### src/rtl/elastic_pr.sv
// Elastic register pipeline with bubble collapse, optional input skid buffer,
// stall/flush control and a registered occupancy count.
module elastic_pr #(
    parameter int unsigned WIDTH  = 8,
    parameter int unsigned STAGES = 2,
    parameter int unsigned SKID   = 1
) (
    input  logic                               clk,
    input  logic                               rst,
    input  logic                               in_valid,
    output logic                               in_ready,
    input  logic [WIDTH-1:0]                   in_data,
    output logic                               out_valid,
    input  logic                               out_ready,
    output logic [WIDTH-1:0]                   out_data,
    input  logic                               stall,
    input  logic                               flush,
    output logic [$clog2(STAGES+SKID+1)-1:0]   occupancy
);
    localparam int unsigned OW       = $clog2(STAGES + SKID + 1);
    localparam bit          HAS_SKID = (SKID != 0);

    logic [STAGES-1:0] valid_q, valid_d, load;
    logic [WIDTH-1:0]  data_q [STAGES];
    logic [WIDTH-1:0]  data_d [STAGES];
    logic              skid_valid_q, skid_valid_d;
    logic [WIDTH-1:0]  skid_data_q, skid_data_d;
    logic [OW-1:0]     occ_q, occ_d;
    logic              in_xfer, out_xfer;

    // Load enables ripple from the output end: a stage may load when it is
    // empty or when everything downstream of it is moving.
    always_comb begin : ctrl
        logic        room;
        int unsigned idx;
        room = out_ready & ~flush;
        idx  = 0;
        load = '0;
        for (int unsigned k = 0; k < STAGES; k++) begin
            idx       = STAGES - 1 - k;
            load[idx] = ~stall & (~valid_q[idx] | room);
            room      = load[idx];
        end
        out_xfer = valid_q[STAGES-1] & out_ready & ~stall & ~flush;
        if (HAS_SKID) begin
            in_ready = ~rst & ~stall & ~skid_valid_q;
        end else begin
            in_ready = ~rst & ~stall & load[0];
        end
        in_xfer = in_valid & in_ready;
    end

    always_comb begin : nxt
        valid_d      = valid_q;
        data_d       = data_q;
        skid_valid_d = skid_valid_q;
        skid_data_d  = skid_data_q;
        occ_d        = occ_q + OW'(in_xfer) - OW'(out_xfer);
        for (int unsigned i = 1; i < STAGES; i++) begin
            if (load[i]) begin
                valid_d[i] = valid_q[i-1];
                data_d[i]  = data_q[i-1];
            end
        end
        // A held skid entry always wins stage 0; in_ready is low while it is held.
        if (load[0]) begin
            if (skid_valid_q) begin
                valid_d[0]   = 1'b1;
                data_d[0]    = skid_data_q;
                skid_valid_d = 1'b0;
            end else begin
                valid_d[0] = in_xfer;
                data_d[0]  = in_data;
            end
        end else if (HAS_SKID && in_xfer) begin
            skid_valid_d = 1'b1;
            skid_data_d  = in_data;
        end
        if (flush) begin
            valid_d      = '0;
            skid_valid_d = 1'b0;
            occ_d        = '0;
        end
    end

    always_ff @(posedge clk) begin
        if (rst) begin
            valid_q      <= '0;
            skid_valid_q <= 1'b0;
            occ_q        <= '0;
        end else begin
            valid_q      <= valid_d;
            skid_valid_q <= skid_valid_d;
            occ_q        <= occ_d;
        end
    end

    always_ff @(posedge clk) begin
        data_q      <= data_d;
        skid_data_q <= skid_data_d;
    end

    assign out_valid = valid_q[STAGES-1];
    assign out_data  = data_q[STAGES-1];
    assign occupancy = occ_q;

endmodule

### config.mk
export PLATFORM = ihp-sg13g2
export DESIGN_NAME = elastic_pr
export DESIGN_NICKNAME = d
export VERILOG_FILES = /design/src/rtl/elastic_pr.sv
export SDC_FILE = /design/constraint.sdc
export NUM_CORES = 1
export LEC_CHECK = 0
export BUFFER_PORTS_ARGS = -buffer_cell sg13g2_buf_2
export CAP_MARGIN = 20
export CORE_MARGIN = 20
export CORE_UTILIZATION = 40
export CTS_BUF_LIST = sg13g2_buf_4
export CTS_CLUSTER_DIAMETER = 60
export DETAILED_ROUTE_END_ITERATION = 10
export HOLD_SLACK_MARGIN = 0.12
export PLACE_DENSITY = 0.62
export SLEW_MARGIN = 25
export SYNTH_ARGS = -nofsm -noshare
export SYNTH_HDL_FRONTEND = slang
export SYNTH_SLANG_ARGS = --single-unit
### constraint.sdc
create_clock -name clk -period 1.6 [get_ports clk]
set_clock_uncertainty 0.05 [all_clocks]
set_input_delay 0.08 -clock clk [delete_from_list [all_inputs] [get_ports clk]]
set_output_delay 0.08 -clock clk [all_outputs]
set_load 0.005 [all_outputs]
### ihp-sg13g2_excerpts/config.mk
# Excerpt of ihp-sg13g2/config.mk
# A value set with ?= is a default, which the design's own settings replace.
export DONT_USE_CELLS += \
sg13g2_lgcp_1 \
sg13g2_sighold \
sg13g2_slgcp_1 \
sg13g2_dfrbp_2
export IO_PLACER_V ?= Metal2
export IO_PLACER_H ?= Metal3
export CORE_MARGIN ?= 17.5
export PLACE_DENSITY ?= 0.65
export MIN_ROUTING_LAYER    ?= Metal2
export MAX_ROUTING_LAYER    ?= Metal5
### ihp-sg13g2_excerpts/tech.lef
# Excerpt of ihp-sg13g2/lef/sg13g2_tech.lef
LAYER Metal2
  TYPE ROUTING ;
  DIRECTION VERTICAL ;
  PITCH 0.48 ;
  WIDTH 0.20 ;
END Metal2
LAYER Metal3
  TYPE ROUTING ;
  DIRECTION HORIZONTAL ;
  PITCH 0.42 ;
  WIDTH 0.20 ;
END Metal3
LAYER Metal4
  TYPE ROUTING ;
  DIRECTION VERTICAL ;
  PITCH 0.48 ;
  WIDTH 0.20 ;
END Metal4
LAYER Metal5
  TYPE ROUTING ;
  DIRECTION HORIZONTAL ;
  PITCH 0.42 ;
  WIDTH 0.20 ;
END Metal5
# Excerpt of ihp-sg13g2/lef/sg13g2_stdcell.lef
SITE CoreSite
  CLASS CORE ;
  SIZE 0.48 BY 3.78 ;
END CoreSite
### ihp-sg13g2_excerpts/setRC.tcl
# Excerpt of ihp-sg13g2/setRC.tcl
# kohm/um and pF/um, for estimates until the routed wires are extracted.
set_layer_rc -layer Metal2 -resistance 2.53519E-03 -capacitance 1.69121E-04
set_layer_rc -layer Metal3 -resistance 1.54329E-03 -capacitance 1.82832E-04
set_layer_rc -layer Metal4 -resistance 6.31424E-04 -capacitance 1.66454E-04
set_layer_rc -layer Metal5 -resistance 6.84051E-04 -capacitance 8.57431E-05
set_wire_rc -signal -resistance 2.07259E-03 -capacitance 1.73072E-04
set_wire_rc -clock -resistance 2.48603E-03 -capacitance 1.44812E-04
### ihp-sg13g2_excerpts/cells.lib
/* An excerpt, not the whole library; the values are those that the flow read. Cells: for some kinds
   of gate, the type with the most total area after synthesis of the first run. It also covers part
   of the worst setup path after synthesis of the first run. Some of that path's arcs have their
   delay table, in full. Of an arc's conditions, only those that set its delay on the path are kept.
   Everything else is left out. */
/* ihp-sg13g2/lib/sg13g2_stdcell_typ_1p20V_25C.lib */
library (sg13g2_stdcell_typ_1p20V_25C) {
  delay_model : table_lookup;
  capacitive_load_unit (1,pf);
  leakage_power_unit : "1pW";
  time_unit : "1ns";
  voltage_unit : "1V";
  input_threshold_pct_fall : 50;
  input_threshold_pct_rise : 50;
  nom_temperature : 25;
  nom_voltage : 1.2;
  output_threshold_pct_fall : 50;
  output_threshold_pct_rise : 50;
  slew_lower_threshold_pct_fall : 20;
  slew_lower_threshold_pct_rise : 20;
  slew_upper_threshold_pct_fall : 80;
  slew_upper_threshold_pct_rise : 80;
  operating_conditions (sg13g2_stdcell_typ_1p20V_25C) {
    process : 1;
    temperature : 25;
    voltage : 1.2;
  }
  lu_table_template (TIMING_DELAY_7x7ds1) {
    variable_1 : input_net_transition;
    variable_2 : total_output_net_capacitance;
  }
  cell (sg13g2_buf_1) {
    area : 7.2576;
    cell_leakage_power : 110.317;
    pin (X) {
      direction : "output";
      function : "A";
      max_capacitance : 0.3;
    }
    pin (A) {
      direction : "input";
      capacitance : 0.00226339;
      rise_capacitance : 0.00229273;
      fall_capacitance : 0.00223405;
    }
  }
  cell (sg13g2_dfrbpq_1) {
    area : 48.9888;
    cell_leakage_power : 510.516;
    pin (Q) {
      direction : "output";
      function : "IQ";
      max_capacitance : 0.3;
    }
    pin (CLK) {
      direction : "input";
      capacitance : 0.00276968;
      rise_capacitance : 0.00296935;
      fall_capacitance : 0.00253673;
    }
    pin (D) {
      direction : "input";
      capacitance : 0.00141962;
      rise_capacitance : 0.00140953;
      fall_capacitance : 0.00142972;
    }
    pin (RESET_B) {
      direction : "input";
      capacitance : 0.00508666;
      rise_capacitance : 0.00509659;
      fall_capacitance : 0.00507838;
    }
    ff (IQ,IQN) {
      clear : "RESET_B'";
      clocked_on : "CLK";
      next_state : "D";
    }
  }
  cell (sg13g2_mux2_1) {
    area : 18.144;
    cell_leakage_power : 246.339;
    pin (X) {
      direction : "output";
      function : "(!S*A0)+(S*A1)";
      max_capacitance : 0.3;
      timing () {
        related_pin : "S";
        timing_sense : negative_unate;
        timing_type : combinational;
        when : "(A0 * !A1)";
        cell_fall (TIMING_DELAY_7x7ds1) {
          index_1 ("0.0186, 0.0966, 0.174, 0.3294, 0.6408, 1.263, 2.5074");
          index_2 ("0.001, 0.0234, 0.039, 0.0648, 0.108, 0.18, 0.3");
          values ( \
            "0.138607, 0.204684, 0.240811, 0.299048, 0.395457, 0.555442, 0.821987", \
            "0.171992, 0.237997, 0.274246, 0.332492, 0.428918, 0.58914, 0.855724", \
            "0.193266, 0.259153, 0.295551, 0.353757, 0.450214, 0.610351, 0.876965", \
            "0.223782, 0.289763, 0.326061, 0.384371, 0.480781, 0.640974, 0.90745", \
            "0.268417, 0.334422, 0.370815, 0.429111, 0.525507, 0.685743, 0.952196", \
            "0.330238, 0.396961, 0.433315, 0.491585, 0.588106, 0.748273, 1.01484", \
            "0.412935, 0.481315, 0.517845, 0.576458, 0.672935, 0.833431, 1.0999" \
          );
        }
      }
    }
    pin (A0) {
      direction : "input";
      capacitance : 0.00278055;
      rise_capacitance : 0.00282301;
      fall_capacitance : 0.00273808;
    }
    pin (A1) {
      direction : "input";
      capacitance : 0.00288461;
      rise_capacitance : 0.0029269;
      fall_capacitance : 0.00284232;
    }
    pin (S) {
      direction : "input";
      capacitance : 0.00505031;
      rise_capacitance : 0.00509659;
      fall_capacitance : 0.00500403;
    }
  }
  cell (sg13g2_nor3_2) {
    area : 16.3296;
    pin (Y) {
      direction : "output";
      function : "!(A+B+C)";
      max_capacitance : 0.6;
      timing () {
        related_pin : "A";
        timing_sense : negative_unate;
        timing_type : combinational;
        cell_rise (TIMING_DELAY_7x7ds1) {
          index_1 ("0.0186, 0.0966, 0.174, 0.3294, 0.6408, 1.263, 2.5074");
          index_2 ("0.001, 0.0468, 0.078, 0.1296, 0.216, 0.36, 0.6");
          values ( \
            "0.0698204, 0.274513, 0.411829, 0.638429, 1.01783, 1.65016, 2.70379", \
            "0.0948904, 0.301871, 0.439684, 0.66699, 1.04692, 1.67923, 2.73304", \
            "0.109775, 0.323608, 0.461461, 0.688967, 1.06903, 1.70201, 2.75691", \
            "0.128533, 0.362803, 0.502901, 0.731004, 1.11134, 1.74478, 2.79978", \
            "0.149125, 0.428172, 0.57874, 0.814054, 1.19694, 1.83053, 2.88534", \
            "0.168562, 0.527175, 0.698296, 0.957682, 1.35908, 2.00138, 3.05584", \
            "0.199321, 0.666973, 0.881741, 1.18385, 1.63132, 2.31513, 3.39595" \
          );
        }
      }
    }
    pin (A) {
      direction : "input";
      capacitance : 0.00575969;
      rise_capacitance : 0.00569391;
      fall_capacitance : 0.00582547;
    }
    pin (B) {
      direction : "input";
      capacitance : 0.0057518;
      rise_capacitance : 0.00575015;
      fall_capacitance : 0.00575344;
    }
    pin (C) {
      direction : "input";
      capacitance : 0.00557185;
      rise_capacitance : 0.00574315;
      fall_capacitance : 0.00540054;
    }
  }
}
# [The excerpt's cells in the synthesized netlist of the first run]
[synth_cells_by_type] lib_cell="dfrbpq_1" count=29 total_area_um2=1420.7
[synth_cells_by_type] lib_cell="mux2_1" count=25 total_area_um2=453.6
[synth_cells_by_type] lib_cell="buf_1" count=10 total_area_um2=72.6
[synth_cells_by_type] lib_cell="nor3_2" count=1 total_area_um2=16.3
[synth_cells_by_type] lib_cell="other types (22)" count=42 total_area_um2=517.1
[synth_cells_by_type] lib_cell="all cells" count=107 total_area_um2=2480.2

# [Cell delays on the worst setup path before layout of the first run]
# Ideal clock, no wire load.
[synth_path_start] path_kind="flip-flop to flip-flop" launch_clock_arrival_ns=0.0000
[synth_path_arcs] lib_cell="dfrbpq_1" arc="CLK to Q" edges="rise to fall" input_transition_ns=0.0000 fanout=1 load_pF=0.0168 cell_delay_ns=0.1839
[synth_path_arcs] lib_cell="buf_16" arc="A to X" edges="fall to fall" input_transition_ns=0.0597 fanout=10 load_pF=0.0486 cell_delay_ns=0.0912
[synth_path_arcs] lib_cell="nor3_2" arc="A to Y" edges="fall to rise" input_transition_ns=0.0263 fanout=4 load_pF=0.0171 cell_delay_ns=0.1445
[synth_path_arcs] lib_cell="nand2_2" arc="B to Y" edges="rise to fall" input_transition_ns=0.1418 fanout=6 load_pF=0.0199 cell_delay_ns=0.1162
[synth_path_arcs] lib_cell="nor2_2" arc="B to Y" edges="fall to rise" input_transition_ns=0.0820 fanout=8 load_pF=0.0408 cell_delay_ns=0.1786
[synth_path_arcs] lib_cell="mux2_1" arc="S to X" edges="rise to fall" input_transition_ns=0.1857 fanout=1 load_pF=0.0014 cell_delay_ns=0.1968
[synth_capture] t_arrival_ns=0.9112 t_required_ns=1.4284 setup_slack_ns=0.5172

==> flow_metrics.tcl, run 1 <==
set metrics [dict create \
    htreeDepth 3 \
    critPathLaunchType "primary input" \
    hold_start "rst" \
    clock_latency_ns 0.22 \
    core_area_um2 5910 \
    dr.pass1.iters 4 \
    tightest_slew_ns 0.326 \
    r2r_start "skid_valid_q" \
    crit_fanout 8 \
    fin_crit_ns 1.26 \
    grt_pass1_wl_um 5880 \
    taps 0 \
    fmax_mhz 793 \
    hold_class "primary input to register" \
    antenna_found_initial 0 \
    diodes 0 \
    yosysTopAreaCell "dfrbpq_1" \
    ant_nets 0 \
    power.total_mw 1.56 \
    drc 0 \
    cts_sinks 29 \
    portBuffers 25 \
    synth.avg_cell_area_um2 23.2 \
    peakVddDrop_mv 3.32 \
    dieArea_um2 14100 \
    synth_warnings 1 \
    startpoint "stall" \
    wl_metal3_um 1660 \
    gp_congestion 0.509 \
    viasPerCell 4.90 \
    start_util_pct 41.9 \
    fin_util_pct 53.5 \
    metal2_length_um 2110 \
    post_drt_wl_per_cell_um 21.4 \
    dp_cells 153 \
    fin_cells 177 \
    fanout_violations 0 \
    fin_setup_tns_ns 0 \
    die_x_um 119 \
    status "finished, final reports clean" \
    slew_headroom_pct 87.0 \
    vias 868 \
    grt_max_degree 9 \
    clockBufferDepth 2 \
    reg2reg_slack_ns 0.39 \
    slew_violations 0 \
    grt_setup_unrepaired "false" \
    dpl.hpwl_um 2860 \
    grt_usage_pct 4.06 \
    synth-seq-cells 29 \
    synthTopCellsByCount "dfrbpq_1, mux2_1, buf_1" \
    endpoint_kind "register" \
    p_per_area_nw_per_um2 494 \
    cap_violations 0 \
    cts_buffers 9 \
    setup_violations 0 \
    synth_top_area_share_pct 57.3 \
    synth_cells 107 \
    required_ns 1.65 \
    clockRootBuffer "buf_4" \
    syn_to_final_growth_pct 27.6 \
    drtIter0Drc 18 \
    leakagePower_nw 190 \
    arrival_ns 1.31 \
    post-route-period-util_pct 78.8 \
    synth_ff_type "dfrbpq_1" \
    synthMostInstantiatedCell "dfrbpq_1" \
    syn_area_um2 2480 \
    die_h_um 119 \
    cts.reportedPaths.clkPinSlew_ns 0.04 \
    ys_top_cells_by_area "dfrbpq_1, mux2_1, mux2_2" \
    boundaryPins 26 \
    yosysUniqueCellTypes 26 \
    hold_viol 0 \
    metal4_length_um 16 \
    ys_seq_area_share_pct 57.3 \
    crit_type "primary input to register" \
    tritoncts "done" \
    num_rows 20 \
    overflow 0 \
    cts_setup_buffers 0 \
    wl_um 3790 \
    holdWs_ns 0.169 \
    drive_above_1_share_pct 26.6 \
    fin_nets 190 \
    grt_pass1_vias 994 \
]
## stage by stage
stage | setup slack (ns) | instance area, µm²
5_1_grt | 0.299 | 3160
4_1_cts | 0.352 | 3160
2_1_floorplan | 0.517 | 2680
3_3_place_gp | 0.428 | 2820
6_report | 0.339 | 3160
3_5_place_dp | 0.415 | 2820
## layout make-up
| class | instances | area, µm² |
|---|---|---|
| clock buffers | 9 | 131 |
| tie cells | 29 | 210 |
| inverters | 2 | 10.9 |
| repair buffers | 41 | 452 |
| multi-input cells | 64 | 924 |
| flip-flops and latches | 29 | 1420 |
| fillers | 330 | 2750 |
| clock inverters | 3 | 16.3 |
## state kept, by name, indices dropped and copies added, names as in the netlist
| name | cells |
|---|---|
| data_q | 8 |
| occupancy | 2 |
| out_data | 8 |
| skid_data_q | 8 |
| skid_valid_q | 1 |
| valid_q | 2 |
## worst max-delay path, stage by stage
cell,delay (ns)
dlygate4sd3_1,0.36
buf_2,0.10
nor3_2,0.15
nand2_2,0.14
nor2_2,0.26
mux2_1,0.22
## cells by family (layout without fill, tap and decap cells)
family	count (synthesis)	after routing	synth area share, %
muxes	33	33	24.7
DFF	29	29	57.3
and+or+nand+nor	23	23	8.92
buffers and inverters	13	55	5.19
AOI/OAI and AO/OA	7	7	3.00
other	1	29	0.293
xor gates and xnor gates	1	1	0.585
## cells in the final DEF (no fill, tap or decap), types with 2 or more instances in the layout
master          n
or2_1           2
nor3_1          3
inv_1           5
nor2_1          3
mux2_2          8
dlygate4sd3_1  12
buf_4           9
tiehi          29
a21oi_1         3
mux2_1         25
nand3_1         2
nand2b_1        5
dfrbpq_1       29
buf_1           4
buf_2          25
## worst paths after layout
kind / endpoint / depth (start not counted)
max: skid_data_q[3] / 6
min: occupancy[0] / 4
max reg2reg: skid_data_q[3] / 4
min reg2reg: out_data[3] / 1
## per-layer routing
| metal | vias to the layer above | share of wire (%) | track usage [%] |
|---|---|---|---|
| Metal5 | - | 0 | 0 |
| Metal4 | 0 | 0.42 | 0 |
| Metal3 | 4 | 44 | 6.14 |
| Metal2 | 363 | 56 | 10.7 |
| Metal1 | 501 | - | - |
## report_power, final
group          internal [mW]  total, mW  switching [mW]
sequential              1.03       1.05          0.0164
clock                  0.211      0.388           0.177
combinational         0.0817      0.126          0.0442
total                   1.33       1.56           0.238
## timing repair
| item | CTS | global route |
|---|---|---|
| hold buffers | 12 | 0 |
| hold endpoints to repair | 20 | 0 |
| gates resized for setup | 0 | 0 |
(Power assumes the default switching activity.)
==> run 2: changes to the inputs <==
--- a/config.mk
+++ b/config.mk
@@ -5,6 +5,7 @@
 export SDC_FILE = /design/constraint.sdc
 export NUM_CORES = 1
 export LEC_CHECK = 0
+export ABC_AREA = 1
 export BUFFER_PORTS_ARGS = -buffer_cell sg13g2_buf_2
 export CAP_MARGIN = 20
 export CORE_MARGIN = 20
@@ -13,7 +14,7 @@
 export CTS_CLUSTER_DIAMETER = 60
 export DETAILED_ROUTE_END_ITERATION = 10
 export HOLD_SLACK_MARGIN = 0.12
-export PLACE_DENSITY = 0.62
+export PLACE_DENSITY = 0.65
 export SLEW_MARGIN = 25
 export SYNTH_ARGS = -nofsm -noshare
 export SYNTH_HDL_FRONTEND = slang
==> constraint.sdc (replaced) <==
create_clock -name clk -period 1 [get_ports clk]
set_clock_uncertainty 0.05 [all_clocks]
set_input_delay 0.05 -clock clk [delete_from_list [all_inputs] [get_ports clk]]
set_output_delay 0.05 -clock clk [all_outputs]
set_load 0.005 [all_outputs]
==> run 2 against run 1 <==
Sequential power rose by 70%. Largest power group unchanged. Power rose by 73%. Sequential share of layout area fell by 3.7 points. Non-clock buffer count rose by 17. Combinational power rose by 120%. Flip-flop and latch count did not move. Setup slack got worse by 0.33 ns. Wire length rose by 6.4%.
==> flow_metrics.tcl, run 2 <==
set metrics [dict create \
    status "finished, final reports clean" \
    yosysTopAreaCell "dfrbpq_1" \
    cts.reportedPaths.clkPinSlew_ns 0.04 \
    cts_buffers 9 \
    clockBufferDepth 2 \
    post_drt_wl_per_cell_um 15.8 \
    die_h_um 119 \
    dr.pass1.iters 4 \
    clockRootBuffer "buf_4" \
    wl_metal3_um 1720 \
    synth-seq-cells 29 \
    tightest_slew_ns 0.173 \
    hold_viol 0 \
    syn_to_final_growth_pct 36.6 \
    tritoncts "done" \
    metal4_length_um 17 \
    cts_sinks 29 \
    wl_um 4040 \
    taps 0 \
    boundaryPins 26 \
    dieArea_um2 14300 \
    diodes 0 \
    portBuffers 25 \
    ant_nets 0 \
    viasPerCell 4.55 \
    hold_class "primary input to register" \
    synth_warnings 1 \
    critPathLaunchType "register" \
    required_ns 1.05 \
    overflow 0 \
    grt_pass1_vias 1185 \
    ys_top_cells_by_area "dfrbpq_1, o21ai_1, nand2_1" \
    drtIter0Drc 13 \
    peakVddDrop_mv 6.52 \
    fanout_violations 0 \
    synth.avg_cell_area_um2 15.0 \
    drive_above_1_share_pct 24.3 \
    dpl.hpwl_um 2940 \
    num_rows 20 \
    htreeDepth 3 \
    cap_violations 0 \
    arrival_ns 1.04 \
    crit_fanout 4 \
    ys_seq_area_share_pct 56.2 \
    metal2_length_um 2300 \
    yosysUniqueCellTypes 19 \
    cp_num_buf_inv 2 \
    synth_cells 168 \
    die_x_um 119 \
    slew_violations 0 \
    core_area_um2 5990 \
    fin_util_pct 57.7 \
    antenna_found_initial 0 \
    cp_cell_sequence "inv_2 -> o21ai_1 -> o21ai_1 -> nor2_2 -> buf_1 -> nand2_1 -> o21ai_1" \
    grt_usage_pct 4.21 \
    fin_nets 264 \
    vias 1159 \
    synthMostInstantiatedCell "nand2_1" \
    cpPeakStageDelay_ns 0.20 \
    drc 0 \
    slew_headroom_pct 93.1 \
    gp_congestion 0.476 \
    crit_type "register to register" \
    syn_area_um2 2530 \
    crit_family "compound AO/OA/AOI/OAI gates" \
    start_util_pct 42.2 \
    synthTopCellsByCount "nand2_1, dfrbpq_1, o21ai_1" \
    clock_latency_ns 0.22 \
    fin_crit_ns 0.995 \
    post-route-period-util_pct 99.5 \
    power.total_mw 2.70 \
    fmax_mhz 1010 \
    mostFrequentLayoutCells "o21ai_1, inv_1, tiehi, dfrbpq_1, buf_2" \
    grt_max_degree 9 \
    cp_common_cell "o21ai_1" \
    grt_pass1_wl_um 6440 \
    synth_ff_type "dfrbpq_1" \
    setup_violations 0 \
    crit_slowest_cell "dfrbpq_2" \
    synth_top_area_share_pct 56.2 \
    leakagePower_nw 175 \
    grt_setup_unrepaired "true" \
    p_per_area_nw_per_um2 782 \
    endpoint_kind "register" \
]
==> run 2: cell count changes in the layout (fill, tap and decap cells not counted), sizes merged, moves of 11 or more <==
cell,previous run,this run
buf,38,54
inv,5,32
mux2,33,0
nand2,2,36
nor2,4,15
o21ai,1,29
==> run 2: power by group <==
part	total, mW	switching (mW)	internal (mW)
Clock	0.647	0.298	0.349
Combinational	0.271	0.135	0.135
Sequential	1.78	0.0338	1.75
Total	2.70	0.467	2.23
==> run 2: through the flow <==
stage	cells	instance area (µm²)	worst slack (ns)	TNS, ns	hold slack [ns]
CTS	250	3320	0.00588	0	0.160
global route	255	3450	-0.0771	-0.712	0.206
global placement	221	2940	0.0239	0	0.175
floorplan	196	2730	-0.0438	-0.240	0.0756
finish	255	3450	0.00532	0	0.160
detailed placement	221	2940	0.0127	0	0.172
==> run 2: cells by family (layout without fill, tap and decap cells) <==
family                    count (synthesis)  count (layout)  synth area share, %
DFF                                      29              29                 56.2
xor gates and xnor gates                  1               1                0.574
and+or+nand+nor                          57              57                 17.2
AOI/OAI and AO/OA                        40              40                 14.4
buffers and inverters                    40              99                 11.3
other                                     1              29                0.287
==> run 2: final timing paths <==
check              start        endpoint  slack [ns]  cells after the start
max           valid_q[1]  skid_data_q[1]       0.005                      7
min                stall  skid_data_q[4]        0.16                      6
max reg2reg   valid_q[1]  skid_data_q[1]       0.005                      7
min reg2reg  out_data[0]     out_data[0]        0.24                      2
==> run 2: final cells by class <==
cell class                 instances  area [µm²]
fill                             357        2530
sequential                        29        1420
multi-input combinational         98         867
timing repair buffer              58         642
tie                               29         210
inverter                          25         142
clock buffer                       9         131
clock inverter                     7        38.1
==> run 2: layer usage <==
metal / vias up / track usage [%] / share of wire [%]
Metal4: 0 / 0 / 0.42
Metal5: - / 0 / 0
Metal2: 468 / 11.0 / 57
Metal3: 8 / 6.48 / 43
Metal1: 683 / - / -
==> run 2: what timing repair did <==
action,in CTS,in global routing
endpoints found under the hold margin,21,0
pin swaps,0,5
cloned,0,0
setup endpoints to repair,2,21
gates resized for setup,1,23
hold buffers,13,0
setup buffers,0,6
==> run 2: worst reg2reg max path, stage by stage, from the launching register on <==
cell and delay [ns]:
dfrbpq_2 0.20, inv_2 0.03, o21ai_1 0.13, o21ai_1 0.11, nor2_2 0.14, buf_1 0.12, nand2_1 0.05, o21ai_1 0.04
==> run 3: changes to the inputs <==
--- a/config.mk
+++ b/config.mk
@@ -14,7 +14,7 @@
 export CTS_CLUSTER_DIAMETER = 60
 export DETAILED_ROUTE_END_ITERATION = 10
 export HOLD_SLACK_MARGIN = 0.12
-export PLACE_DENSITY = 0.65
+export PLACE_DENSITY = 0.62
 export SLEW_MARGIN = 25
 export SYNTH_ARGS = -nofsm -noshare
 export SYNTH_HDL_FRONTEND = slang
==> constraint.sdc (replaced) <==
create_clock -name clk -period 0.95 [get_ports clk]
set_clock_uncertainty 0.05 [all_clocks]
set_input_delay 0.0475 -clock clk [delete_from_list [all_inputs] [get_ports clk]]
set_output_delay 0.0475 -clock clk [all_outputs]
set_load 0.005 [all_outputs]
==> run 3 against run 2 <==
The run now ends with setup timing unresolved. Die area unchanged. Via count is 1.1% lower. Combinational power up 8.9%. Maximum frequency is 3.7% higher. Register-to-register slack is essentially flat. Setup slack got worse by 0.015 ns. Clock power is 5.3% higher. Hold slack worse by 0.0021 ns.
==> flow_metrics.tcl, run 3 (same netlist as run 2, synthesis figures left out) <==
set metrics [dict create \
    r2r_start "valid_q[1]" \
    fin_ws_ns -0.00934 \
    slew_headroom_pct 92.8 \
    cp_cell_sequence "inv_2 -> o21ai_1 -> o21ai_1 -> nor2_2 -> buf_2 -> nand2_1 -> o21ai_1" \
    tritoncts "done" \
    violations "setup timing" \
    fanout_violations 0 \
    grt_max_degree 9 \
    start_util_pct 42.2 \
    antenna_found_initial 0 \
    overflow 0 \
    gp_congestion 0.476 \
    placed_cell_area_um2 2960 \
    grt_usage_pct 4.39 \
    cap_violations 0 \
    dpl.hpwl_um 3130 \
    cpPeakStageDelay_ns 0.20 \
    syn_to_final_growth_pct 37.5 \
    cts_sinks 29 \
    arrival_ns 1.00 \
    grt_pass1_vias 1253 \
    fin_setup_tns_ns -0.0192 \
    boundaryPins 26 \
    required_ns 0.99 \
    setup_violations 4 \
    clockRootBuffer "buf_4" \
    cts.reportedPaths.clkPinSlew_ns 0.04 \
    crit_slowest_cell "dfrbpq_2" \
    cp_num_buf_inv 2 \
    clockBufferDepth 2 \
    hold_viol 0 \
    die_h_um 119 \
    reg2reg_slack_ns -0.009 \
    endpoint_kind "register" \
    slew_violations 0 \
    clock_latency_ns 0.22 \
    cts_buffers 9 \
    peakVddDrop_mv 5.64 \
    hold_class "primary input to register" \
    dr.pass1.iters 3 \
    ant_nets 0 \
    post_drt_wl_per_cell_um 16.2 \
    vias 1146 \
    tightest_slew_ns 0.181 \
    crit_family "compound AO/OA/AOI/OAI gates" \
    startpoint "valid_q[1]" \
    leakagePower_nw 175 \
    num_rows 20 \
    crit_type "register to register" \
    post-route-period-util_pct 101 \
    wl_um 4190 \
    cp_common_cell "o21ai_1" \
    taps 0 \
    hold_start "in_valid" \
    mostFrequentLayoutCells "buf_2, inv_1, o21ai_1, nand2_1, tiehi" \
    diodes 0 \
    grt_setup_unrepaired "true" \
    fin_crit_ns 0.959 \
    grt_pass1_wl_um 6780 \
    p_per_area_nw_per_um2 821 \
    status "finished with violations" \
    drc 0 \
    fin_nets 268 \
    critPathLaunchType "register" \
    fin_util_pct 58.1 \
    drive_above_1_share_pct 24.7 \
    final_common_cell "buf_2" \
    fmax_mhz 1040 \
    viasPerCell 4.42 \
    dp_slack_ns -0.0351 \
    crit_fanout 5 \
    drtIter0Drc 47 \
    dieArea_um2 14300 \
    portBuffers 25 \
    core_area_um2 5990 \
    stdcell_area_um2 3480 \
    die_x_um 119 \
    htreeDepth 3 \
]
-- run 3: stage by stage --
stage	hold WS [ns]	cells	power, mW
floorplan	0.0731	196	2.04
global placement	0.167	222	2.12
detailed placement	0.177	222	2.13
CTS	0.169	254	2.86
global route	0.195	259	2.97
finish	0.158	259	2.85
-- run 3: area by class of cell --
type | instances | area, µm²
fill | 343 | 2510
sequential | 29 | 1420
tie | 29 | 210
inverter | 25 | 140
clock buffer | 9 | 131
clock inverter | 7 | 38.1
multi-input combinational | 98 | 860
timing repair buffer | 62 | 673
-- run 3: power by group --
part	internal [mW]	switching (mW)	total (mW)
registers	1.84	0.0377	1.88
clock network	0.368	0.313	0.681
logic	0.149	0.147	0.295
total	2.36	0.497	2.85
-- run 3: worst paths after layout --
path         depth (start not counted)        endpoint
max                                  7  skid_data_q[0]
max reg2reg                          7  skid_data_q[0]
min reg2reg                          2     out_data[4]
min                                  6    occupancy[0]
-- run 3: timing repair --
action | in CTS | in global routing
setup buffers | 4 | 5
setup endpoints to repair | 10 | 26
resized for setup | 5 | 17
hold endpoints to repair | 21 | 0
pin swaps | 1 | 3
hold buffers | 12 | 0
-- run 3: routing by layer --
metal	wire, µm	GRT usage (%)	up-vias
Metal5	0	0	-
Metal4	23	0	0
Metal3	1710	6.73	6
Metal2	2450	11.5	455
Metal1	-	-	685
-- run 3: tightest hold or removal path: stages --
cell and delay, ns:
buf_2 0.06, nor2b_2 0.08, nand2_2 0.04, nand2_2 0.05, nor2_1 0.06, nor3_1 0.05
